The PDK used here is ASAP7 with modified .lib files: the timing, capacitance and power values were changed, while the .lef, .gds and wire RC files are unchanged. All results below are for the modified .lib, and differ from what the original PDK gives.

File: config.mk
export PLATFORM = asap7
export DESIGN_NAME = control_unit_flat
export DESIGN_NICKNAME = d
export VERILOG_FILES = /design/src/rtl/control_unit_if.sv /design/src/rtl/control_unit.sv /design/src/flat_wrapper.sv
export SDC_FILE = /design/constraint.sdc
export NUM_CORES = 1
export LEC_CHECK = 0
export BUFFER_PORTS_ARGS = -buffer_cell BUFx2_ASAP7_75t_R
export CORE_UTILIZATION = 57
export CORNER = WC
export CTS_CLUSTER_SIZE = 25
export DETAILED_ROUTE_END_ITERATION = 16
export PLACE_DENSITY_LB_ADDON = 0.05
export SETUP_SLACK_MARGIN = 40.0
export SLEW_MARGIN = 10
export SYNTH_ARGS = -nofsm -noshare
export SYNTH_HDL_FRONTEND = slang
export SYNTH_SLANG_ARGS = --single-unit
export WC_NLDM_LIB_FILES = /design/modified/asap7sc7p5t_AO_RVT_SS_nldm_211120.lib /design/modified/asap7sc7p5t_INVBUF_RVT_SS_nldm_220122.lib /design/modified/asap7sc7p5t_OA_RVT_SS_nldm_211120.lib /design/modified/asap7sc7p5t_SIMPLE_RVT_SS_nldm_211120.lib /design/modified/asap7sc7p5t_SEQ_RVT_SS_nldm_220123.lib
File: constraint.sdc
# times in ps, capacitances in fF
create_clock -name clk -period 1335 [get_ports clk]
set_input_delay 267 -clock clk [delete_from_list [all_inputs] [get_ports clk]]
set_output_delay 267 -clock clk [all_outputs]
set_load 5 [all_outputs]
File: src/rtl/control_unit_if.sv
// Control/bus bundle between the sequencer, its synchronous instruction ROM and the datapath.
// master = control_unit; slave = ROM/datapath side.
interface control_unit_if #(
  parameter int PC_W = 8
);
  logic            start;
  logic [PC_W-1:0] imem_addr;
  logic [15:0]     imem_rdata;
  logic            alu_en;
  logic [3:0]      alu_opcode;
  logic [7:0]      user_write_data;
  logic [3:0]      write_addr;
  logic [3:0]      ra_addr;
  logic [3:0]      rb_addr;
  logic            write_en;
  logic            alu_zero;
  logic            alu_carry;
  logic            busy;
  logic            halted;

  modport master (
    input  start, imem_rdata, alu_zero, alu_carry,
    output imem_addr, alu_en, alu_opcode, user_write_data, write_addr,
           ra_addr, rb_addr, write_en, busy, halted
  );

  modport slave (
    output start, imem_rdata, alu_zero, alu_carry,
    input  imem_addr, alu_en, alu_opcode, user_write_data, write_addr,
           ra_addr, rb_addr, write_en, busy, halted
  );
endinterface

File: src/rtl/control_unit.sv
// Three-cycle FETCH/DECODE/EXEC sequencer for a 16-bit ISA: fetches from a synchronous ROM,
// drives regfile/ALU controls for one EXEC cycle and resolves JMP/BZ/BC from registered flags.
module control_unit #(
  parameter int PC_W = 8
) (
  input  logic           clk,
  input  logic           rst,
  control_unit_if.master bus
);
  typedef enum logic [2:0] {
    S_IDLE,
    S_FETCH,
    S_DECODE,
    S_EXEC,
    S_HALT
  } state_t;

  localparam logic [3:0] OP_ALU_MAX = 4'h9;
  localparam logic [3:0] OP_LDI     = 4'hA;
  localparam logic [3:0] OP_JMP     = 4'hB;
  localparam logic [3:0] OP_BZ      = 4'hC;
  localparam logic [3:0] OP_BC      = 4'hD;
  localparam logic [3:0] OP_HALT    = 4'hF;

  state_t          state_reg;
  logic [PC_W-1:0] pc_reg;
  logic [15:0]     instr_reg;
  logic            z_reg;
  logic            c_reg;
  logic            alu_en_reg;
  logic            write_en_reg;
  logic [7:0]      user_write_data_reg;

  logic [3:0]      exec_op;
  logic [3:0]      fetch_op;
  logic            taken;
  logic [PC_W-1:0] pc_next;

  assign exec_op  = instr_reg[15:12];
  assign fetch_op = bus.imem_rdata[15:12];

  always_comb begin
    taken   = (exec_op == OP_JMP) ||
              ((exec_op == OP_BZ) && z_reg) ||
              ((exec_op == OP_BC) && c_reg);
    pc_next = taken ? PC_W'(instr_reg[7:0]) : pc_reg + PC_W'(1);
  end

  always_ff @(posedge clk) begin
    if (rst) begin
      state_reg           <= S_IDLE;
      pc_reg              <= '0;
      instr_reg           <= '0;
      z_reg               <= 1'b0;
      c_reg               <= 1'b0;
      alu_en_reg          <= 1'b0;
      write_en_reg        <= 1'b0;
      user_write_data_reg <= '0;
    end else begin
      case (state_reg)
        S_IDLE, S_HALT: begin
          if (bus.start) begin
            pc_reg    <= '0;
            z_reg     <= 1'b0;
            c_reg     <= 1'b0;
            state_reg <= S_FETCH;
          end
        end
        S_FETCH: state_reg <= S_DECODE;
        S_DECODE: begin
          // Controls are decoded straight off the ROM word so they are registered for EXEC.
          instr_reg           <= bus.imem_rdata;
          alu_en_reg          <= (fetch_op <= OP_ALU_MAX);
          write_en_reg        <= (fetch_op <= OP_LDI);
          user_write_data_reg <= (fetch_op == OP_LDI) ? bus.imem_rdata[7:0] : 8'h00;
          state_reg           <= S_EXEC;
        end
        S_EXEC: begin
          alu_en_reg          <= 1'b0;
          write_en_reg        <= 1'b0;
          user_write_data_reg <= '0;
          if (exec_op <= OP_ALU_MAX) begin
            z_reg <= bus.alu_zero;
            c_reg <= bus.alu_carry;
          end
          if (exec_op == OP_HALT) begin
            state_reg <= S_HALT;
          end else begin
            pc_reg    <= pc_next;
            state_reg <= S_FETCH;
          end
        end
        default: state_reg <= S_IDLE;
      endcase
    end
  end

  // The address register is the pc itself: it only moves at the end of EXEC or on start.
  assign bus.imem_addr       = pc_reg;
  assign bus.alu_en          = alu_en_reg;
  assign bus.alu_opcode      = instr_reg[15:12];
  assign bus.user_write_data = user_write_data_reg;
  assign bus.write_addr      = instr_reg[11:8];
  assign bus.ra_addr         = instr_reg[7:4];
  assign bus.rb_addr         = instr_reg[3:0];
  // A reset arriving in EXEC must kill the regfile write on that same edge.
  assign bus.write_en        = write_en_reg & ~rst;
  assign bus.busy            = (state_reg == S_FETCH) || (state_reg == S_DECODE) ||
                               (state_reg == S_EXEC);
  assign bus.halted          = (state_reg == S_HALT);
endmodule
File: src/flat_wrapper.sv
// flat-port wrapper written by rule: the top's interface ports become plain ports
module control_unit_flat 
#(
  parameter int PC_W = 8
)
  (clk, rst, bus_start, bus_imem_rdata, bus_alu_zero, bus_alu_carry, bus_imem_addr, bus_alu_en, bus_alu_opcode, bus_user_write_data, bus_write_addr, bus_ra_addr, bus_rb_addr, bus_write_en, bus_busy, bus_halted);
  control_unit_if #(.PC_W(PC_W)) bus_i ();
  input  logic clk;
  input  logic rst;
  input wire logic [$bits(bus_i.start)-1:0] bus_start;
  input wire logic [$bits(bus_i.imem_rdata)-1:0] bus_imem_rdata;
  input wire logic [$bits(bus_i.alu_zero)-1:0] bus_alu_zero;
  input wire logic [$bits(bus_i.alu_carry)-1:0] bus_alu_carry;
  output wire logic [$bits(bus_i.imem_addr)-1:0] bus_imem_addr;
  output wire logic [$bits(bus_i.alu_en)-1:0] bus_alu_en;
  output wire logic [$bits(bus_i.alu_opcode)-1:0] bus_alu_opcode;
  output wire logic [$bits(bus_i.user_write_data)-1:0] bus_user_write_data;
  output wire logic [$bits(bus_i.write_addr)-1:0] bus_write_addr;
  output wire logic [$bits(bus_i.ra_addr)-1:0] bus_ra_addr;
  output wire logic [$bits(bus_i.rb_addr)-1:0] bus_rb_addr;
  output wire logic [$bits(bus_i.write_en)-1:0] bus_write_en;
  output wire logic [$bits(bus_i.busy)-1:0] bus_busy;
  output wire logic [$bits(bus_i.halted)-1:0] bus_halted;
  assign bus_i.start = bus_start;
  assign bus_i.imem_rdata = bus_imem_rdata;
  assign bus_i.alu_zero = bus_alu_zero;
  assign bus_i.alu_carry = bus_alu_carry;
  assign bus_imem_addr = bus_i.imem_addr;
  assign bus_alu_en = bus_i.alu_en;
  assign bus_alu_opcode = bus_i.alu_opcode;
  assign bus_user_write_data = bus_i.user_write_data;
  assign bus_write_addr = bus_i.write_addr;
  assign bus_ra_addr = bus_i.ra_addr;
  assign bus_rb_addr = bus_i.rb_addr;
  assign bus_write_en = bus_i.write_en;
  assign bus_busy = bus_i.busy;
  assign bus_halted = bus_i.halted;
  control_unit #(.PC_W(PC_W)) u_core (.clk(clk), .rst(rst), .bus(bus_i));
endmodule
File: asap7_excerpts/config.mk
# From asap7/config.mk (excerpt)
# The design's config.mk overrides what is set with ?=.
export DONT_USE_CELLS          = *x1p*_ASAP7* *xp*_ASAP7*
export DONT_USE_CELLS          += SDF* ICG*
export IO_PLACER_H             ?= M4
export IO_PLACER_V             ?= M5
export PLACE_DENSITY ?= 0.60
export MIN_ROUTING_LAYER       ?= M2
export MIN_CLK_ROUTING_LAYER   ?= M4
export MAX_ROUTING_LAYER       ?= M7
File: asap7_excerpts/tech.lef
# From asap7/lef/asap7_tech_1x_201209.lef (excerpt)
LAYER M1
  TYPE ROUTING ;
  DIRECTION VERTICAL ;
  PITCH 0.036 ;
  WIDTH 0.018 ;
END M1
LAYER M2
  TYPE ROUTING ;
  DIRECTION HORIZONTAL ;
  WIDTH 0.018 ;
  PITCH 0.045 0.036 ;
END M2
LAYER M3
  TYPE ROUTING ;
  DIRECTION VERTICAL ;
  PITCH 0.036 ;
  WIDTH 0.018 ;
END M3
LAYER M4
  TYPE ROUTING ;
  DIRECTION HORIZONTAL ;
  PITCH 0.048 ;
  WIDTH 0.024 ;
END M4
LAYER M5
  TYPE ROUTING ;
  DIRECTION VERTICAL ;
  PITCH 0.048 ;
  WIDTH 0.024 ;
END M5
LAYER M6
  TYPE ROUTING ;
  DIRECTION HORIZONTAL ;
  PITCH 0.064 ;
  WIDTH 0.032 ;
END M6
LAYER M7
  TYPE ROUTING ;
  DIRECTION VERTICAL ;
  PITCH 0.064 ;
  WIDTH 0.032 ;
  TYPE ROUTING ;
  DIRECTION VERTICAL ;
END M7
# From asap7/lef/asap7sc7p5t_28_R_1x_220121a.lef (excerpt)
SITE asap7sc7p5t
  CLASS CORE ;
  SIZE 0.054 BY 0.270 ;
END asap7sc7p5t
File: asap7_excerpts/setRC.tcl
# From asap7/setRC.tcl (excerpt)
# kohm/um and fF/um, for estimates until the routed wires are extracted.
set_layer_rc -layer M2 -resistance 4.62311E-02 -capacitance 1.84542E-01
set_layer_rc -layer M3 -resistance 3.63251E-02 -capacitance 1.53955E-01
set_layer_rc -layer M4 -resistance 2.03083E-02 -capacitance 1.89434E-01
set_layer_rc -layer M5 -resistance 1.93005E-02 -capacitance 1.71593E-01
set_layer_rc -layer M6 -resistance 1.18619E-02 -capacitance 1.76146E-01
set_layer_rc -layer M7 -resistance 1.25311E-02 -capacitance 1.47030E-01
set_wire_rc -signal -resistance 3.23151E-02 -capacitance 1.73323E-01
set_wire_rc -clock -resistance 5.13971E-02 -capacitance 1.44549E-01
File: asap7_excerpts/modified/cells.lib
/* modified .lib (not the original values) */
/* Excerpt of the modified library that the flow read. It holds, for a selection of cell families,
   the type with the most instances after synthesis (run 1). It also covers part of the worst setup
   path after layout (run 1). Some of that path's arcs have their delay table, with only the index
   points near the path's slews and loads. Further tables are examples, with their first few index
   points only. All files have the units and conditions of the first. Other cells, attributes and
   tables are omitted. */
/* /design/modified/asap7sc7p5t_AO_RVT_SS_nldm_211120.lib (modified) */
library (asap7sc7p5t_AO_RVT_SS_nldm_211120) {
  delay_model : table_lookup;
  capacitive_load_unit (1,ff);
  leakage_power_unit : "1pW";
  time_unit : "1ps";
  voltage_unit : "1V";
  nom_voltage : 0.63;
  lu_table_template (delay_template_7x7_x1) {
    variable_1 : input_net_transition;
    variable_2 : total_output_net_capacitance;
  }
  cell (AO21x1_ASAP7_75t_R) {
    area : 0.08748;
    leakage_power () {
      value : 3382.61;
    }
    pin (Y) {
      direction : output;
      function : "(A1 * A2) + (B)";
      timing () {
        related_pin : "A1";
        timing_sense : positive_unate;
        timing_type : combinational;
        cell_rise (delay_template_7x7_x1) {
          index_1 ("5, 10, 20");
          index_2 ("0.72, 1.44, 2.88");
          values ( \
            "19.379, 23.5027, 31.1002", \
            "20.3707, 24.4969, 32.0933", \
            "22.2887, 26.388, 33.9869" \
          );
        }
      }
    }
    pin (A1) {
      direction : input;
      capacitance : 0.601972;
    }
    pin (A2) {
      direction : input;
      capacitance : 0.618055;
    }
    pin (B) {
      direction : input;
      capacitance : 0.619095;
    }
  }
}
/* /design/modified/asap7sc7p5t_INVBUF_RVT_SS_nldm_220122.lib (modified) */
library (asap7sc7p5t_INVBUF_RVT_SS_nldm_211120) {
  lu_table_template (delay_template_7x7_x1) {
    variable_1 : input_net_transition;
    variable_2 : total_output_net_capacitance;
  }
  cell (BUFx2_ASAP7_75t_R) {
    area : 0.0729;
    leakage_power () {
      value : 4148.98;
    }
    pin (Y) {
      direction : output;
      function : "A";
      timing () {
        related_pin : "A";
        timing_sense : positive_unate;
        timing_type : combinational;
        cell_rise (delay_template_7x7_x1) {
          index_1 ("5, 10, 20");
          index_2 ("5.76, 11.52, 23.04, 46.08");
          values ( \
            "44.8766, 66.174, 108.319, 192.454", \
            "46.953, 68.3436, 110.396, 194.564", \
            "51.1175, 72.4242, 114.605, 198.744" \
          );
        }
        cell_fall (delay_template_7x7_x1) {
          index_1 ("40, 80");
          index_2 ("2.88, 5.76");
          values ( \
            "50.8959, 59.8663", \
            "63.8981, 73.2138" \
          );
        }
      }
    }
    pin (A) {
      direction : input;
      capacitance : 0.582475;
    }
  }
  cell (INVx1_ASAP7_75t_R) {
    area : 0.04374;
    leakage_power () {
      value : 1584.03;
    }
    pin (Y) {
      direction : output;
      function : "!A";
      timing () {
        related_pin : "A";
        timing_sense : negative_unate;
        timing_type : combinational;
        cell_rise (delay_template_7x7_x1) {
          index_1 ("5, 10, 20");
          index_2 ("0.72, 1.44");
          values ( \
            "12.3207, 18.1329", \
            "14.5148, 20.3671", \
            "18.8604, 24.8357" \
          );
        }
      }
    }
    pin (A) {
      direction : input;
      capacitance : 0.601917;
    }
  }
}
/* /design/modified/asap7sc7p5t_OA_RVT_SS_nldm_211120.lib (modified) */
library (asap7sc7p5t_OA_RVT_SS_nldm_211120) {
  lu_table_template (delay_template_7x7_x1) {
    variable_1 : input_net_transition;
    variable_2 : total_output_net_capacitance;
  }
  power_lut_template (power_template_7x7_x1) {
    variable_1 : input_transition_time;
    variable_2 : total_output_net_capacitance;
  }
  cell (OA211x2_ASAP7_75t_R) {
    area : 0.11664;
    leakage_power () {
      value : 3209.95;
    }
    pin (Y) {
      direction : output;
      function : "(A1 * B * C) + (A2 * B * C)";
      timing () {
        related_pin : "A1";
        timing_sense : positive_unate;
        timing_type : combinational;
        cell_rise (delay_template_7x7_x1) {
          index_1 ("5, 10");
          index_2 ("1.44, 2.88, 5.76");
          values ( \
            "34.8072, 40.8097, 50.8575", \
            "36.0837, 42.0715, 52.1314" \
          );
        }
      }
      internal_power () {
        related_pin : "C";
        when : "(!A1 * A2 * B)";
        rise_power (power_template_7x7_x1) {
          index_1 ("5, 10, 20");
          index_2 ("1.44, 2.88");
          values ( \
            "0.112479, 0.115427", \
            "0.11195, 0.114906", \
            "0.111019, 0.11421" \
          );
        }
      }
    }
    pin (A1) {
      direction : input;
      capacitance : 0.488719;
    }
    pin (A2) {
      direction : input;
      capacitance : 0.519915;
    }
    pin (B) {
      direction : input;
      capacitance : 0.394137;
    }
    pin (C) {
      direction : input;
      capacitance : 0.405168;
    }
  }
}
/* /design/modified/asap7sc7p5t_SIMPLE_RVT_SS_nldm_211120.lib (modified) */
library (asap7sc7p5t_SIMPLE_RVT_SS_nldm_211120) {
  lu_table_template (delay_template_7x7_x1) {
    variable_1 : input_net_transition;
    variable_2 : total_output_net_capacitance;
  }
  power_lut_template (power_template_7x7_x1) {
    variable_1 : input_transition_time;
    variable_2 : total_output_net_capacitance;
  }
  cell (AND2x2_ASAP7_75t_R) {
    area : 0.08748;
    leakage_power () {
      value : 3749.04;
    }
    pin (Y) {
      direction : output;
      function : "(A * B)";
      timing () {
        related_pin : "A";
        timing_sense : positive_unate;
        timing_type : combinational;
        cell_rise (delay_template_7x7_x1) {
          index_1 ("5, 10, 20");
          index_2 ("1.44, 2.88, 5.76");
          values ( \
            "30.5981, 36.7334, 47.5394", \
            "32.14, 38.2723, 49.0859", \
            "34.9727, 41.0858, 51.8961" \
          );
        }
      }
    }
    pin (A) {
      direction : input;
      capacitance : 0.460921;
    }
    pin (B) {
      direction : input;
      capacitance : 0.5051;
    }
  }
  cell (NAND2x1_ASAP7_75t_R) {
    area : 0.08748;
    leakage_power () {
      value : 1366.67;
    }
    pin (Y) {
      direction : output;
      function : "(!A) + (!B)";
      timing () {
        related_pin : "A";
        timing_sense : negative_unate;
        timing_type : combinational;
        cell_rise (delay_template_7x7_x1) {
          index_1 ("5, 10, 20");
          index_2 ("0.72, 1.44");
          values ( \
            "13.4356, 17.6959", \
            "14.9114, 19.2082", \
            "18.0868, 22.3575" \
          );
        }
      }
      internal_power () {
        related_pin : "B";
        rise_power (power_template_7x7_x1) {
          index_1 ("5, 10");
          index_2 ("0.72, 1.44, 2.88");
          values ( \
            "0.184252, 0.190016, 0.194208", \
            "0.176685, 0.183901, 0.188899" \
          );
        }
      }
    }
    pin (A) {
      direction : input;
      capacitance : 0.897152;
    }
    pin (B) {
      direction : input;
      capacitance : 0.896711;
    }
  }
  cell (NOR2x1_ASAP7_75t_R) {
    area : 0.08748;
    leakage_power () {
      value : 1839.44;
    }
    pin (Y) {
      direction : output;
      function : "(!A * !B)";
      timing () {
        related_pin : "B";
        timing_sense : negative_unate;
        timing_type : combinational;
        cell_fall (delay_template_7x7_x1) {
          index_1 ("160, 320");
          index_2 ("0.72, 1.44");
          values ( \
            "50.3547, 63.4467", \
            "70.4065, 88.1697" \
          );
        }
      }
    }
    pin (A) {
      direction : input;
      capacitance : 1.13765;
    }
    pin (B) {
      direction : input;
      capacitance : 1.15634;
    }
  }
  cell (OR2x2_ASAP7_75t_R) {
    area : 0.08748;
    leakage_power () {
      value : 3112.27;
    }
    pin (Y) {
      direction : output;
      function : "(A) + (B)";
      timing () {
        related_pin : "A";
        timing_sense : positive_unate;
        timing_type : combinational;
        cell_rise (delay_template_7x7_x1) {
          index_1 ("5, 10, 20");
          index_2 ("1.44, 2.88");
          values ( \
            "32.8658, 39.551", \
            "35.2383, 41.9172", \
            "39.7337, 46.3953" \
          );
        }
      }
    }
    pin (A) {
      direction : input;
      capacitance : 0.435191;
    }
    pin (B) {
      direction : input;
      capacitance : 0.447875;
    }
  }
  cell (XNOR2x2_ASAP7_75t_R) {
    area : 0.16038;
    leakage_power () {
      value : 7084.71;
    }
    pin (Y) {
      direction : output;
      function : "(A * B) + (!A * !B)";
      timing () {
        related_pin : "A";
        timing_sense : positive_unate;
        timing_type : combinational;
        when : "B";
        cell_rise (delay_template_7x7_x1) {
          index_1 ("5, 10");
          index_2 ("1.44, 2.88");
          values ( \
            "38.9933, 46.1896", \
            "40.6116, 47.8104" \
          );
        }
      }
    }
    pin (A) {
      direction : input;
      capacitance : 1.01045;
    }
    pin (B) {
      direction : input;
      capacitance : 0.961846;
    }
  }
}
/* /design/modified/asap7sc7p5t_SEQ_RVT_SS_nldm_220123.lib (modified) */
library (asap7sc7p5t_SEQ_RVT_SS_nldm_220123) {
  lu_table_template (delay_template_7x7) {
    variable_1 : input_net_transition;
    variable_2 : total_output_net_capacitance;
  }
  power_lut_template (passive_power_template_7x1) {
    variable_1 : input_transition_time;
  }
  cell (DFFHQNx1_ASAP7_75t_R) {
    area : 0.2916;
    leakage_power () {
      value : 6202.03;
    }
    pin (QN) {
      direction : output;
      function : "IQN";
      timing () {
        related_pin : "CLK";
        timing_sense : non_unate;
        timing_type : rising_edge;
        cell_rise (delay_template_7x7) {
          index_1 ("5, 10");
          index_2 ("0.72, 1.44, 2.88");
          values ( \
            "81.2943, 90.3109, 105.075", \
            "83.4266, 92.4371, 107.208" \
          );
        }
      }
    }
    pin (CLK) {
      direction : input;
      capacitance : 0.513634;
      internal_power () {
        when : "(!D * !QN)";
        fall_power (passive_power_template_7x1) {
          index_1 ("5, 10, 20");
          values ( \
            "0.604745, 0.601927, 0.596437" \
          );
        }
      }
    }
    pin (D) {
      direction : input;
      capacitance : 0.603435;
    }
    ff (IQN,IQNN) {
      clocked_on : "CLK";
      next_state : "!D";
    }
  }
}
The following results are with the modified .lib, not the original.
# Word-level counts from Yosys, hierarchy flattened
# Cells that the tools add are included.
op_classes:
  mux: 16
  n_eq_ne: 12
  add_sub_neg: 1
  magnitude_cmp: 3
  bitwise_logic: 2
  reduce_logical: 12
ops:
  columns: ["cell", "n"]
  rows:
  - ["$mux 8", 4]
  - ["$pmux 8 s2", 2]
  - ["$eq 4x4->1 const B", 5]
  - ["$le 4x4->1 const B", 3]
  - ["$pmux 3 s4", 1]
  - ["$add 8x1->8 const B", 1]
  - ["$pmux 1 s2", 4]
  - ["$eq 3x2->1 const B", 2]
  - ["$mux 3", 2]
  - ["$reduce_and 3->1", 2]
  - ["$logic_or 1x1->1", 4]
  - ["$ne 2x2->1 const B", 2]
  - ["$reduce_bool 2->1", 2]
  - ["$eq 3x1->1 const B", 1]
  - ["$eq 3x3->1 const B", 1]
  - ["$logic_not 3->1", 1]
  - ["$mux 1", 3]
  - ["$logic_and 1x1->1", 2]
  - ["$ne 2x1->1 const B", 1]
  - ["$reduce_or 2->1", 1]
  - ["$and 1x1->1", 1]
  - ["$not 1->1", 1]
totals:
  regBits: 39
  word_cells: 54

# Depth between registers and ports, before layout
# Gate-level depths: netlist (run 1).
logic_depth:
  depth_word: 7
  depth_mapped: 7
  mapped_depth_nobuf: 5

# Worst setup path before layout (run 1)
# OpenSTA, ideal clock, no wires.
synth_timing:
  path_kind: "input -> output"
  from: "input port rst"
  to: "output port bus_write_en"
  path_slack_ps: 593.1
  required_time_ps: 1068.0
  cell_stages: 3
  t_arrival_ps: 474.9
  n_path_buf: 2
  path_cell_list: "BUFx2 > BUFx2 > NOR2x1"
synth_between:
  elab_chain_len: 2
synth_lines:
  columns: ["element", "line_no", "source"]
  rows:
  - ["start, declared", "flat_wrapper.sv:9", "input logic rst;"]
  - ["$not 1->1", "control_unit.sv:107", "assign bus.write_en = write_en_reg & ~rst;"]
  - ["$and 1x1->1", "control_unit.sv:107", null]
  - ["end, declared", "flat_wrapper.sv:21", "output wire logic [$bits(bus_i.write_en)-1:0] bus_write_en;"]
# No other way between the ends.

# Final worst setup path (run 1)
# Ends and elaborated chain as after synthesis.

# Cells and area after synthesis (run 1), for the excerpt's cell types
synth_cells_by_type:
  columns: ["cell_type", "n", "area_um2"]
  rows:
  - ["DFFHQNx1", 39, 11.372]
  - ["INVx1", 38, 1.662]
  - ["NAND2x1", 23, 2.012]
  - ["OA211x2", 19, 2.216]
  - ["NOR2x1", 14, 1.225]
  - ["AND2x2", 7, 0.612]
  - ["BUFx2", 7, 0.510]
  - ["AO21x1", 6, 0.525]
  - ["OR2x2", 6, 0.525]
  - ["XNOR2x2", 3, 0.481]
  - ["types not in the excerpt (19)", 56, 6.648]
  - ["total", 218, 27.789]

# Slew, load and delay along the final worst setup path (run 1)
# Loads are pin plus wire capacitance. Wire resistance can move a delay away from a plain table lookup.
layout_path_start:
  path_kind: "input -> output"
  port_arrival_ps: 267.0
layout_path_arcs:
  columns: ["cell_type", "pins", "edges", "wire_delay_in_ps", "input_slew_ps", "fanout", "load_fF", "cell_delay_ps", "out_arrival_ps"]
  rows:
  - ["BUFx2", "A->Y", "rise->rise", 0.0, 0.1, 19, 19.17, 89.5, 356.5]
  - ["NOR2x1", "B->Y", "rise->fall", 6.7, 172.1, 1, 0.60, 49.6, 412.8]
  - ["BUFx2", "A->Y", "fall->fall", 0.0, 51.1, 1, 5.33, 61.8, 474.7]
layout_capture:
  t_arrival_ps: 475.4
  required_time_ps: 1068.0
  path_slack_ps: 592.6

The following results are with the modified .lib, not the original.
==> results of run 1 <==
-- cell usage in the layout (no fill, tap or decap), types with 5 or more instances in the layout --
cell      instances
INVx1            38
OAI21x1           5
OA33x2            5
AND2x2            7
OA211x2          19
AO22x1            5
NOR2x1           14
AOI22x1           5
OR2x2             6
BUFx2            63
OR3x1             5
AND3x1            5
OR4x1             5
DFFHQNx1         39
NAND2x1          23
OA21x2            7
AO21x1            6
-- metrics by stage --
step,hold slack (ps),util,cells,setup WS (ps)
after global placement,113.0,0.7028,317,596.7
after CTS,110.8,0.7166,325,596.8
final,110.6,0.7166,325,592.6
after floorplan,111.0,-,218,593.1
after detailed placement,113.0,0.7028,317,596.8
after global routing,116.9,0.7166,325,588.8
-- routing by layer --
metal  wire length, um  global-route usage
M7                   0                   0
M6                   0                   0
M5                  27             0.03462
M4                  67             0.04355
M3                 234              0.1489
M2                 198              0.1898
-- cell usage after synthesis --
library cell / count / area, um2
AOI211x1: 1 / 0.1750
NOR2x1: 14 / 1.225
AO32x1: 3 / 0.3499
INVx1: 38 / 1.662
OR2x2: 6 / 0.5249
AO21x1: 6 / 0.5249
OR3x1: 5 / 0.4374
NOR2x2: 1 / 0.1458
OA22x2: 1 / 0.1458
AOI21x1: 1 / 0.1166
OA211x2: 19 / 2.216
OR4x1: 5 / 0.5103
AO22x1: 5 / 0.6561
OA33x2: 5 / 0.7290
XNOR2x2: 3 / 0.4811
OAI21x1: 5 / 0.5832
XOR2x2: 1 / 0.1604
OA21x2: 7 / 0.7144
AOI22x1: 5 / 0.7290
DFFHQNx1: 39 / 11.37
BUFx2: 7 / 0.5103
AND3x1: 5 / 0.4374
BUFx3: 2 / 0.1750
NAND2x1: 23 / 2.012
AO211x2: 1 / 0.2333
AND4x2: 1 / 0.1166
AND2x2: 7 / 0.6124
XNOR2x1: 1 / 0.1750
INVx2: 1 / 0.05832
-- report_power, final --
part           internal (mW)  switching (mW)  total, mW
combinational        0.00859          0.0119     0.0211
clock                0.00534          0.0102     0.0156
sequential            0.0417         0.00245     0.0443
-- layout make-up --
class | count | share of cell area
timing repair buffer | 58 | 0.1265
inverter | 39 | 0.05146
sequential | 39 | 0.3402
tap | 50 | 0.04361
multi-input combinational | 131 | 0.4191
clock buffer | 6 | 0.01439
clock inverter | 2 | 0.004797
-- cells by family after synthesis --
logic type	share of synthesized area
simple gates	0.2167
flops	0.4092
buf+inv	0.08657
xor+xnor	0.02938
compound gates	0.2581
-- worst max-delay path by stage --
stage,start,to,cells past startpoint
after floorplan,rst,bus_write_en,3
after global routing,rst,bus_write_en,3
after detailed placement,rst,bus_write_en,3
after CTS,rst,bus_write_en,3
after global placement,rst,bus_write_en,3
final,rst,bus_write_en,3
-- worst reg2reg max path, stage delays in order (launching register included) --
cell and delay, ps:
DFFHQNx1 162, INVx1 45, OR3x1 109, BUFx2 130, NAND2x1 40, OA211x2 41
==> impl_metrics.xml, run 1 <==
<?xml version="1.0" encoding="UTF-8"?>
<metrics>
  <group name="floorplanning">
    <metric name="die_width" unit="um">8.982</metric>
    <metric name="floorplan.initialDensity" unit="">0.5956</metric>
    <metric name="die_height" unit="um">8.982</metric>
    <metric name="coreArea" unit="um2">46.66</metric>
    <metric name="fp.dieArea" unit="um2">80.68</metric>
    <metric name="fp-row-count" unit="">25</metric>
    <metric name="io_pins" unit="">57</metric>
  </group>
  <group name="timing">
    <metric name="setup_tns" unit="ps">0</metric>
    <metric name="setup_violations" unit="">0</metric>
    <metric name="clock_skew" unit="ps">10.31</metric>
    <metric name="slew-limit-headroom" unit="">0.3386</metric>
    <metric name="post-route-period-util" unit="">0.5561</metric>
    <metric name="hold_viol" unit="">0</metric>
    <metric name="fmax" unit="MHz">1347</metric>
    <metric name="timing.final.crit_period" unit="ps">742.4</metric>
    <metric name="setup_repair_after_global_routing_missed_its_margin" unit="">no</metric>
    <metric name="tightestPinTransition" unit="ps">211.7</metric>
    <metric name="final-max-slew-violation-count" unit="">0</metric>
  </group>
  <group name="logic_synthesis">
    <metric name="count_of_state_elements_after_synthesis" unit="">39</metric>
    <metric name="synthesis.nets" unit="">239</metric>
    <metric name="ys.warnings.count" unit="">1</metric>
    <metric name="seq_area_frac_synth" unit="">0.4092</metric>
    <metric name="postSynthAreaPerCell" unit="um2">0.1275</metric>
    <metric name="synthesis.instances" unit="">218</metric>
    <metric name="synth_unique_cells" unit="">29</metric>
    <metric name="synthesis.area" unit="um2">27.79</metric>
  </group>
  <group name="clock_tree">
    <metric name="numCtsBuffers" unit="">5</metric>
    <metric name="cts_tree" unit="">built</metric>
    <metric name="cts.reportedPaths.clkPinSlew" unit="ps">73</metric>
    <metric name="cts.htree.levels" unit="">2</metric>
    <metric name="cts_hold_repair.buffers" unit="">0</metric>
    <metric name="cts.root.buffer_cell" unit="">BUFx2</metric>
    <metric name="clk_path_buf_depth" unit="">2</metric>
    <metric name="postCtsSetupRepairBufs" unit="">0</metric>
    <metric name="clock_sink_count" unit="">39</metric>
    <metric name="worstSkewPairLatency" unit="ps">99</metric>
    <metric name="cts-resized-gates" unit="">0</metric>
  </group>
  <group name="global_routing">
    <metric name="via_count_of_the_first_global_routing_pass" unit="">1988</metric>
    <metric name="grt_max_degree" unit="">29</metric>
    <metric name="grt_first_pass_wirelength" unit="um">861</metric>
    <metric name="global_route.overflow_total" unit="">0</metric>
    <metric name="grtUsageTotal" unit="">0.08474</metric>
  </group>
  <group name="cells_and_area">
    <metric name="seqCellArea" unit="um2">11.37</metric>
    <metric name="insertedDiodeCount" unit="">0</metric>
    <metric name="multi_input_comb_area" unit="um2">14.01</metric>
    <metric name="fin_area" unit="um2">33.43</metric>
    <metric name="largest_reg_flops" unit="">16</metric>
    <metric name="finish.net_count" unit="">295</metric>
    <metric name="fill_cell_instance_count_of_the_final_layout" unit="">268</metric>
    <metric name="synth_to_layout_area_growth" unit="%">20.31</metric>
    <metric name="layout-drive-gt1-share" unit="">0.4327</metric>
  </group>
  <group name="hold_path">
    <metric name="hold-path-cell-count" unit="">2</metric>
    <metric name="holdCritStartpoint" unit="">u_core.instr_reg[6]</metric>
    <metric name="hold_class" unit="">reg2reg</metric>
    <metric name="min_to" unit="">u_core.bus.imem_addr[6]</metric>
  </group>
  <group name="pwr">
    <metric name="power" unit="uW">81.00</metric>
    <metric name="ir_worst_vdd" unit="mV">0.5277</metric>
    <metric name="powerDensity" unit="mW/mm2">2423</metric>
    <metric name="power_leakage" unit="nW">824.7</metric>
  </group>
  <group name="place">
    <metric name="placement.io_buffers" unit="">56</metric>
    <metric name="total_cell_area_at_the_placement_stage" unit="um2">32.79</metric>
    <metric name="post-dp-hpwl" unit="um">407.8</metric>
    <metric name="gp_routability_congestion" unit="">0.5232</metric>
  </group>
  <group name="route">
    <metric name="viasPerCell" unit="">6.618</metric>
    <metric name="wl_per_cell" unit="um">1.625</metric>
    <metric name="drtPass1Iterations" unit="">4</metric>
    <metric name="detailedRoute.firstIterationViolations" unit="">46</metric>
    <metric name="via_count" unit="">2151</metric>
    <metric name="drcViolationCount" unit="">0</metric>
    <metric name="wl" unit="um">528</metric>
    <metric name="drt.antenna.violating_nets" unit="">0</metric>
  </group>
  <group name="outcome">
    <metric name="status" unit="">finished, final reports clean</metric>
  </group>
  <group name="critical_path">
    <metric name="path_common_cell" unit="">BUFx2</metric>
    <metric name="reg2reg_from" unit="">u_core.state_reg[2]</metric>
    <metric name="crit_chain" unit="">BUFx2 -&gt; NOR2x1 -&gt; BUFx2</metric>
    <metric name="worst_path_dominant_cell_family" unit="">buffers and inverters</metric>
    <metric name="r2r_setup_slack" unit="ps">782</metric>
    <metric name="r2r-end" unit="">u_core.instr_reg[6]</metric>
    <metric name="worst_setup_path_end_kind" unit="">primary output</metric>
    <metric name="path_class" unit="">in2out</metric>
    <metric name="worstPathMaxFanout" unit="">19</metric>
    <metric name="critPathBufInv" unit="">2</metric>
    <metric name="worst_path_largest_cell_delay" unit="ps">89</metric>
    <metric name="worstSetupStartpointType" unit="">input pin</metric>
    <metric name="r2r_cells" unit="">5</metric>
    <metric name="worst_ep_required_time" unit="ps">1068</metric>
    <metric name="timing.critical_path.arrival" unit="ps">475</metric>
    <metric name="cp_slowest_cell" unit="">BUFx2</metric>
  </group>
  <group name="flow_run">
    <metric name="max_cap_violations" unit="">0</metric>
  </group>
</metrics>
Note: power is estimated with default switching activity, not from simulation.
==> inputs of run 2 (changes only) <==
CORE_UTILIZATION = 48   (was 57)
clock period = 610 ps   (was 1335 ps; I/O delays follow)
The following results are with the modified .lib, not the original.
==> impl_metrics.xml, run 2 (same netlist as run 1, synthesis figures left out) <==
<?xml version="1.0" encoding="UTF-8"?>
<metrics>
  <group name="outcome">
    <metric name="status" unit="">finished, final reports clean</metric>
  </group>
  <group name="cells_and_area">
    <metric name="synth_to_layout_area_growth" unit="%">20.94</metric>
    <metric name="layout-drive-gt1-share" unit="">0.4348</metric>
    <metric name="layout.cells.non_filler" unit="">330</metric>
    <metric name="most_common_cell_after_layout_fill_and_taps_aside" unit="">BUFx2</metric>
    <metric name="seqCellArea" unit="um2">11.37</metric>
    <metric name="fill_cell_instance_count_of_the_final_layout" unit="">317</metric>
    <metric name="largest_reg_flops" unit="">16</metric>
    <metric name="multi_input_comb_area" unit="um2">14.01</metric>
    <metric name="insertedDiodeCount" unit="">0</metric>
    <metric name="layout_common_cells" unit="">65 x BUFx2, 39 x DFFHQNx1, 38 x INVx1</metric>
    <metric name="fin_area" unit="um2">33.61</metric>
    <metric name="finish.net_count" unit="">297</metric>
  </group>
  <group name="timing">
    <metric name="slew-limit-headroom" unit="">0.4559</metric>
    <metric name="fmax" unit="MHz">1959</metric>
    <metric name="clock_skew" unit="ps">9.387</metric>
    <metric name="timing.final.crit_period" unit="ps">510.5</metric>
    <metric name="hold_viol" unit="">0</metric>
    <metric name="final-max-slew-violation-count" unit="">0</metric>
    <metric name="setup_violations" unit="">0</metric>
    <metric name="post-route-period-util" unit="">0.8369</metric>
    <metric name="tightestPinTransition" unit="ps">174.1</metric>
    <metric name="final_critical_path_setup_slack" unit="ps">99.49</metric>
    <metric name="setup_tns" unit="ps">0</metric>
    <metric name="setup_repair_after_global_routing_missed_its_margin" unit="">no</metric>
  </group>
  <group name="place">
    <metric name="post-dp-hpwl" unit="um">415.6</metric>
    <metric name="dpl_worst_slack" unit="ps">136.1</metric>
    <metric name="cell_count_after_placement" unit="">323</metric>
    <metric name="gp_routability_congestion" unit="">0.5398</metric>
    <metric name="placement.io_buffers" unit="">56</metric>
    <metric name="total_cell_area_at_the_placement_stage" unit="um2">33.05</metric>
  </group>
  <group name="clock_tree">
    <metric name="cts.reportedPaths.clkPinSlew" unit="ps">67</metric>
    <metric name="cts_hold_repair.buffers" unit="">0</metric>
    <metric name="cts.root.buffer_cell" unit="">BUFx2</metric>
    <metric name="cts_tree" unit="">built</metric>
    <metric name="clk_path_buf_depth" unit="">2</metric>
    <metric name="postCtsSetupRepairBufs" unit="">0</metric>
    <metric name="cts.htree.levels" unit="">2</metric>
    <metric name="numCtsBuffers" unit="">5</metric>
    <metric name="cts-resized-gates" unit="">0</metric>
    <metric name="clock_sink_count" unit="">39</metric>
    <metric name="worstSkewPairLatency" unit="ps">95</metric>
  </group>
  <group name="floorplanning">
    <metric name="coreArea" unit="um2">55.11</metric>
    <metric name="die_height" unit="um">9.608</metric>
    <metric name="fp-row-count" unit="">27</metric>
    <metric name="io_pins" unit="">57</metric>
    <metric name="floorplan.initialDensity" unit="">0.5042</metric>
    <metric name="fp.dieArea" unit="um2">92.31</metric>
    <metric name="die_width" unit="um">9.608</metric>
  </group>
  <group name="pwr">
    <metric name="switching_power" unit="uW">52.28</metric>
    <metric name="power_frac_seq" unit="">0.557</metric>
    <metric name="swShare" unit="">0.3007</metric>
    <metric name="ir_worst_vdd" unit="mV">1.430</metric>
    <metric name="power_leakage" unit="nW">826.4</metric>
    <metric name="power.internal" unit="uW">120.8</metric>
    <metric name="clock_share_of_power" unit="">0.182</metric>
    <metric name="pwr-share-comb" unit="">0.262</metric>
    <metric name="powerDensity" unit="mW/mm2">5173</metric>
  </group>
  <group name="critical_path">
    <metric name="worstSetupStartpointType" unit="">flip-flop</metric>
    <metric name="worst_setup_path_end_kind" unit="">primary output</metric>
    <metric name="path_class" unit="">reg2out</metric>
    <metric name="timing.critical_path.arrival" unit="ps">389</metric>
    <metric name="worst_ep_required_time" unit="ps">488</metric>
    <metric name="worstPathMaxFanout" unit="">7</metric>
  </group>
  <group name="route">
    <metric name="drcViolationCount" unit="">0</metric>
    <metric name="wl" unit="um">537</metric>
    <metric name="viasPerCell" unit="">6.315</metric>
    <metric name="wl_per_cell" unit="um">1.627</metric>
    <metric name="drt.antenna.violating_nets" unit="">0</metric>
    <metric name="via_count" unit="">2084</metric>
    <metric name="detailedRoute.firstIterationViolations" unit="">33</metric>
    <metric name="drtPass1Iterations" unit="">4</metric>
  </group>
  <group name="global_routing">
    <metric name="grt_max_degree" unit="">25</metric>
    <metric name="via_count_of_the_first_global_routing_pass" unit="">1971</metric>
    <metric name="global_route.overflow_total" unit="">0</metric>
    <metric name="grtUsageTotal" unit="">0.07329</metric>
    <metric name="grt_first_pass_wirelength" unit="um">863</metric>
  </group>
  <group name="hold_path">
    <metric name="hold_class" unit="">in2reg</metric>
  </group>
  <group name="flow_run">
    <metric name="max_cap_violations" unit="">0</metric>
  </group>
</metrics>
-- run 2: cell count changes in the layout (fill, tap and decap cells not counted), sizes merged --
cell  change
INV       -1
BUF       +2
-- run 2: routing by layer --
| layer | global-route usage | routed length [um] | up-vias |
|---|---|---|---|
| M2 | 0.1629 | 213 | 1071 |
| M1 | - | - | 852 |
| M3 | 0.1362 | 237 | 124 |
| M5 | 0.02525 | 29 | 0 |
| M4 | 0.03513 | 56 | 37 |
| M6 | 0 | 0 | 0 |
| M7 | 0 | 0 | - |
-- run 2: layout make-up --
| type | count | area share |
|---|---|---|
| Clock buffer | 6 | 0.01432 |
| Inverter | 39 | 0.05119 |
| Timing Repair Buffer | 60 | 0.1302 |
| Sequential cell | 39 | 0.3384 |
| Clock inverter | 1 | 0.002169 |
| Multi-Input combinational cell | 131 | 0.4169 |
| Tap cell | 54 | 0.04685 |
-- run 2: power by group through the flow --
| stage | Combinational (mW) | Sequential (mW) | Clock (mW) |
|---|---|---|---|
| 3_3_place_gp | 0.0453 | 0.100 | 0 |
| 3_5_place_dp | 0.0456 | 0.100 | 0 |
| 5_1_grt | 0.0475 | 0.0973 | 0.0335 |
| 6_report | 0.0455 | 0.0968 | 0.0316 |
| 4_1_cts | 0.0457 | 0.0968 | 0.0320 |
| 2_1_floorplan | 0.0355 | 0.0994 | 0 |
-- run 2: path summary, 6_finish.rpt --
| kind | to | cells past startpoint | slack [ps] | from |
|---|---|---|---|---|
| worst max-delay path | bus_halted | 3 | 99 | u_core.state_reg[0] |
| worst min-delay path | u_core.bus.user_write_data[0] | 3 | 51 | bus_imem_rdata[0] |
| worst max register to register | u_core.instr_reg[6] | 5 | 121 | u_core.state_reg[2] |
| worst min register to register | u_core.write_en_reg | 2 | 112 | u_core.write_en_reg |
-- run 2: metrics by stage --
step                utilization  total power [mW]  hold WS [ps]
CTS                      0.6098            0.1745         48.05
global route             0.6098            0.1783         45.10
detailed placement       0.5997            0.1458         114.4
global placement         0.5997            0.1456         113.5
finish                   0.6098            0.1739         51.03
floorplan                     -            0.1349         111.0
-- run 2: critical path, cell delays in order, from the launching register on --
cell and delay, ps:
DFFHQNx1 147, NAND2x1 50, NOR2x1 33, BUFx2 62
==> inputs of run 3 (changes only) <==
clock period = 420 ps   (was 610 ps; I/O delays follow)
The following results are with the modified .lib, not the original.
==> impl_metrics.xml, run 3 (same netlist as run 1, synthesis figures left out) <==
<?xml version="1.0" encoding="UTF-8"?>
<metrics>
  <group name="timing">
    <metric name="slew-limit-headroom" unit="">0.5460</metric>
    <metric name="timing.final.crit_period" unit="ps">446.1</metric>
    <metric name="setup_violations" unit="">26</metric>
    <metric name="fmax" unit="MHz">2241</metric>
    <metric name="clock_skew" unit="ps">12.12</metric>
    <metric name="final-max-slew-violation-count" unit="">0</metric>
    <metric name="setup_repair_after_global_routing_missed_its_margin" unit="">yes</metric>
    <metric name="post-route-period-util" unit="">1.062</metric>
    <metric name="final_critical_path_setup_slack" unit="ps">-26.14</metric>
    <metric name="tightestPinTransition" unit="ps">145.3</metric>
    <metric name="hold_viol" unit="">0</metric>
  </group>
  <group name="hold_path">
    <metric name="hold_class" unit="">in2reg</metric>
  </group>
  <group name="critical_path">
    <metric name="worst_path_largest_cell_delay" unit="ps">116</metric>
    <metric name="worst_setup_path_end_kind" unit="">flip-flop</metric>
    <metric name="worstSetupStartpointType" unit="">flip-flop</metric>
    <metric name="timing.critical_path.arrival" unit="ps">524</metric>
    <metric name="path_class" unit="">reg2reg</metric>
    <metric name="cp_slowest_cell" unit="">DFFHQNx1</metric>
    <metric name="worst_ep_required_time" unit="ps">498</metric>
    <metric name="crit_chain" unit="">BUFx2 -&gt; INVx1 -&gt; OR3x2 -&gt; NOR2x2 -&gt; AO22x1 -&gt; AND2x2</metric>
    <metric name="worst_path_dominant_cell_family" unit="">simple AND/OR/NAND/NOR gates</metric>
    <metric name="critPathBufInv" unit="">2</metric>
    <metric name="worstPathMaxFanout" unit="">8</metric>
  </group>
  <group name="floorplanning">
    <metric name="die_width" unit="um">9.608</metric>
    <metric name="io_pins" unit="">57</metric>
    <metric name="coreArea" unit="um2">55.11</metric>
    <metric name="die_height" unit="um">9.608</metric>
    <metric name="fp-row-count" unit="">27</metric>
    <metric name="fp.dieArea" unit="um2">92.31</metric>
    <metric name="floorplan.initialDensity" unit="">0.5042</metric>
  </group>
  <group name="outcome">
    <metric name="status" unit="">complete, but fails checks</metric>
    <metric name="violations" unit="">negative setup slack</metric>
  </group>
  <group name="global_routing">
    <metric name="global_route.overflow_total" unit="">0</metric>
    <metric name="grt_first_pass_wirelength" unit="um">963</metric>
    <metric name="via_count_of_the_first_global_routing_pass" unit="">2302</metric>
    <metric name="grtUsageTotal" unit="">0.08329</metric>
    <metric name="grt_max_degree" unit="">22</metric>
  </group>
  <group name="cells_and_area">
    <metric name="layout-drive-gt1-share" unit="">0.6435</metric>
    <metric name="finish.net_count" unit="">365</metric>
    <metric name="most_common_cell_after_layout_fill_and_taps_aside" unit="">BUFx2</metric>
    <metric name="largest_reg_flops" unit="">16</metric>
    <metric name="layout_common_cells" unit="">72 x BUFx2, 39 x DFFHQNx1, 38 x BUFx3</metric>
    <metric name="fin_area" unit="um2">42.62</metric>
    <metric name="postLayoutCoreUtil" unit="">0.7733</metric>
    <metric name="layout.cells.non_filler" unit="">399</metric>
    <metric name="insertedDiodeCount" unit="">0</metric>
    <metric name="synth_to_layout_area_growth" unit="%">53.36</metric>
  </group>
  <group name="pwr">
    <metric name="ir_worst_vdd" unit="mV">2.116</metric>
    <metric name="power" unit="uW">299.5</metric>
    <metric name="power_leakage" unit="nW">1368</metric>
    <metric name="powerDensity" unit="mW/mm2">7027</metric>
  </group>
  <group name="clock_tree">
    <metric name="worstSkewPairLatency" unit="ps">100</metric>
    <metric name="cts.root.buffer_cell" unit="">BUFx2</metric>
    <metric name="cts.htree.levels" unit="">2</metric>
    <metric name="cts_tree" unit="">built</metric>
    <metric name="cts.reportedPaths.clkPinSlew" unit="ps">78</metric>
    <metric name="clock_sink_count" unit="">39</metric>
    <metric name="numCtsBuffers" unit="">5</metric>
    <metric name="clk_path_buf_depth" unit="">2</metric>
  </group>
  <group name="place">
    <metric name="total_cell_area_at_the_placement_stage" unit="um2">34.92</metric>
    <metric name="placement.io_buffers" unit="">56</metric>
    <metric name="gp_routability_congestion" unit="">0.5285</metric>
    <metric name="dpl_worst_slack" unit="ps">5.908</metric>
    <metric name="cell_count_after_placement" unit="">339</metric>
    <metric name="post-dp-hpwl" unit="um">423.7</metric>
  </group>
  <group name="route">
    <metric name="drtPass1Iterations" unit="">4</metric>
    <metric name="wl_per_cell" unit="um">1.569</metric>
    <metric name="drt.antenna.violating_nets" unit="">0</metric>
    <metric name="viasPerCell" unit="">6.118</metric>
    <metric name="wl" unit="um">626</metric>
    <metric name="drcViolationCount" unit="">0</metric>
    <metric name="detailedRoute.firstIterationViolations" unit="">32</metric>
    <metric name="via_count" unit="">2441</metric>
  </group>
  <group name="flow_run">
    <metric name="max_cap_violations" unit="">0</metric>
  </group>
</metrics>
run 3: cell types whose count changed in the layout (fill, tap and decap cells not counted), moves of 3 or more:
cell     delta
INVx1      -15
NAND2x2    +14
BUFx2       +7
INVx3       +3
INVx2      +11
BUFx3      +38
NAND2x1    -14
BUFx6f     +20
run 3: layer usage:
metal	vias up	routed length, um	global-route usage
M7	-	0	0
M6	0	0	0
M5	0	31	0.03716
M4	36	53	0.03558
M3	141	313	0.1660
M2	1274	227	0.1682
M1	990	-	-
run 3: final timing paths:
kind | startpoint | endpoint | slack [ps] | cells after the start
setup / recovery | u_core.state_reg[0] | u_core.bus.user_write_data[5] | -26 | 6
hold / removal | bus_imem_rdata[15] | u_core.write_en_reg | 10 | 3
hold reg to reg | u_core.write_en_reg | u_core.write_en_reg | 108 | 2
setup reg to reg | u_core.state_reg[0] | u_core.bus.user_write_data[5] | -26 | 6
run 3: worst register-to-register path: cells and delay by family, from the launching register on:
family / cells / stage delay (ps)
compound gates: 1 / 39
buf+inv: 2 / 62
simple gates: 3 / 207
flops: 1 / 116
run 3: cell type report:
cell class	count	area [um2]
Timing Repair Buffer	128	11.61
Inverter	39	1.997
Fill cell	267	12.50
Sequential cell	39	11.37
Multi-Input combinational cell	131	15.18
Tap cell	54	1.575
Clock inverter	2	0.4082
Clock buffer	6	0.4811
run 3: metrics by stage:
step / setup TNS (ps) / hold WS, ps
2_1_floorplan: -52.06 / 93.12
3_3_place_gp: 0 / 112.4
3_5_place_dp: 0 / 113.1
4_1_cts: -63.76 / 1.213
5_1_grt: -591.9 / 1.166
6_report: -317.8 / 10.46
run 3: where the power goes:
part	leakage [nW]	internal (mW)	switching, mW
clock	21.9	0.0181	0.0344
sequential	199	0.133	0.00591
combinational	1150	0.0564	0.0507
run 3: repair_timing:
item,in CTS,in global routing
setup buffers,31,14
pin swaps,22,3
resized for setup,90,24
endpoints found under the hold margin,0,5
hold buffers,0,5
endpoints found under the setup margin,70,73
gates cloned,0,2
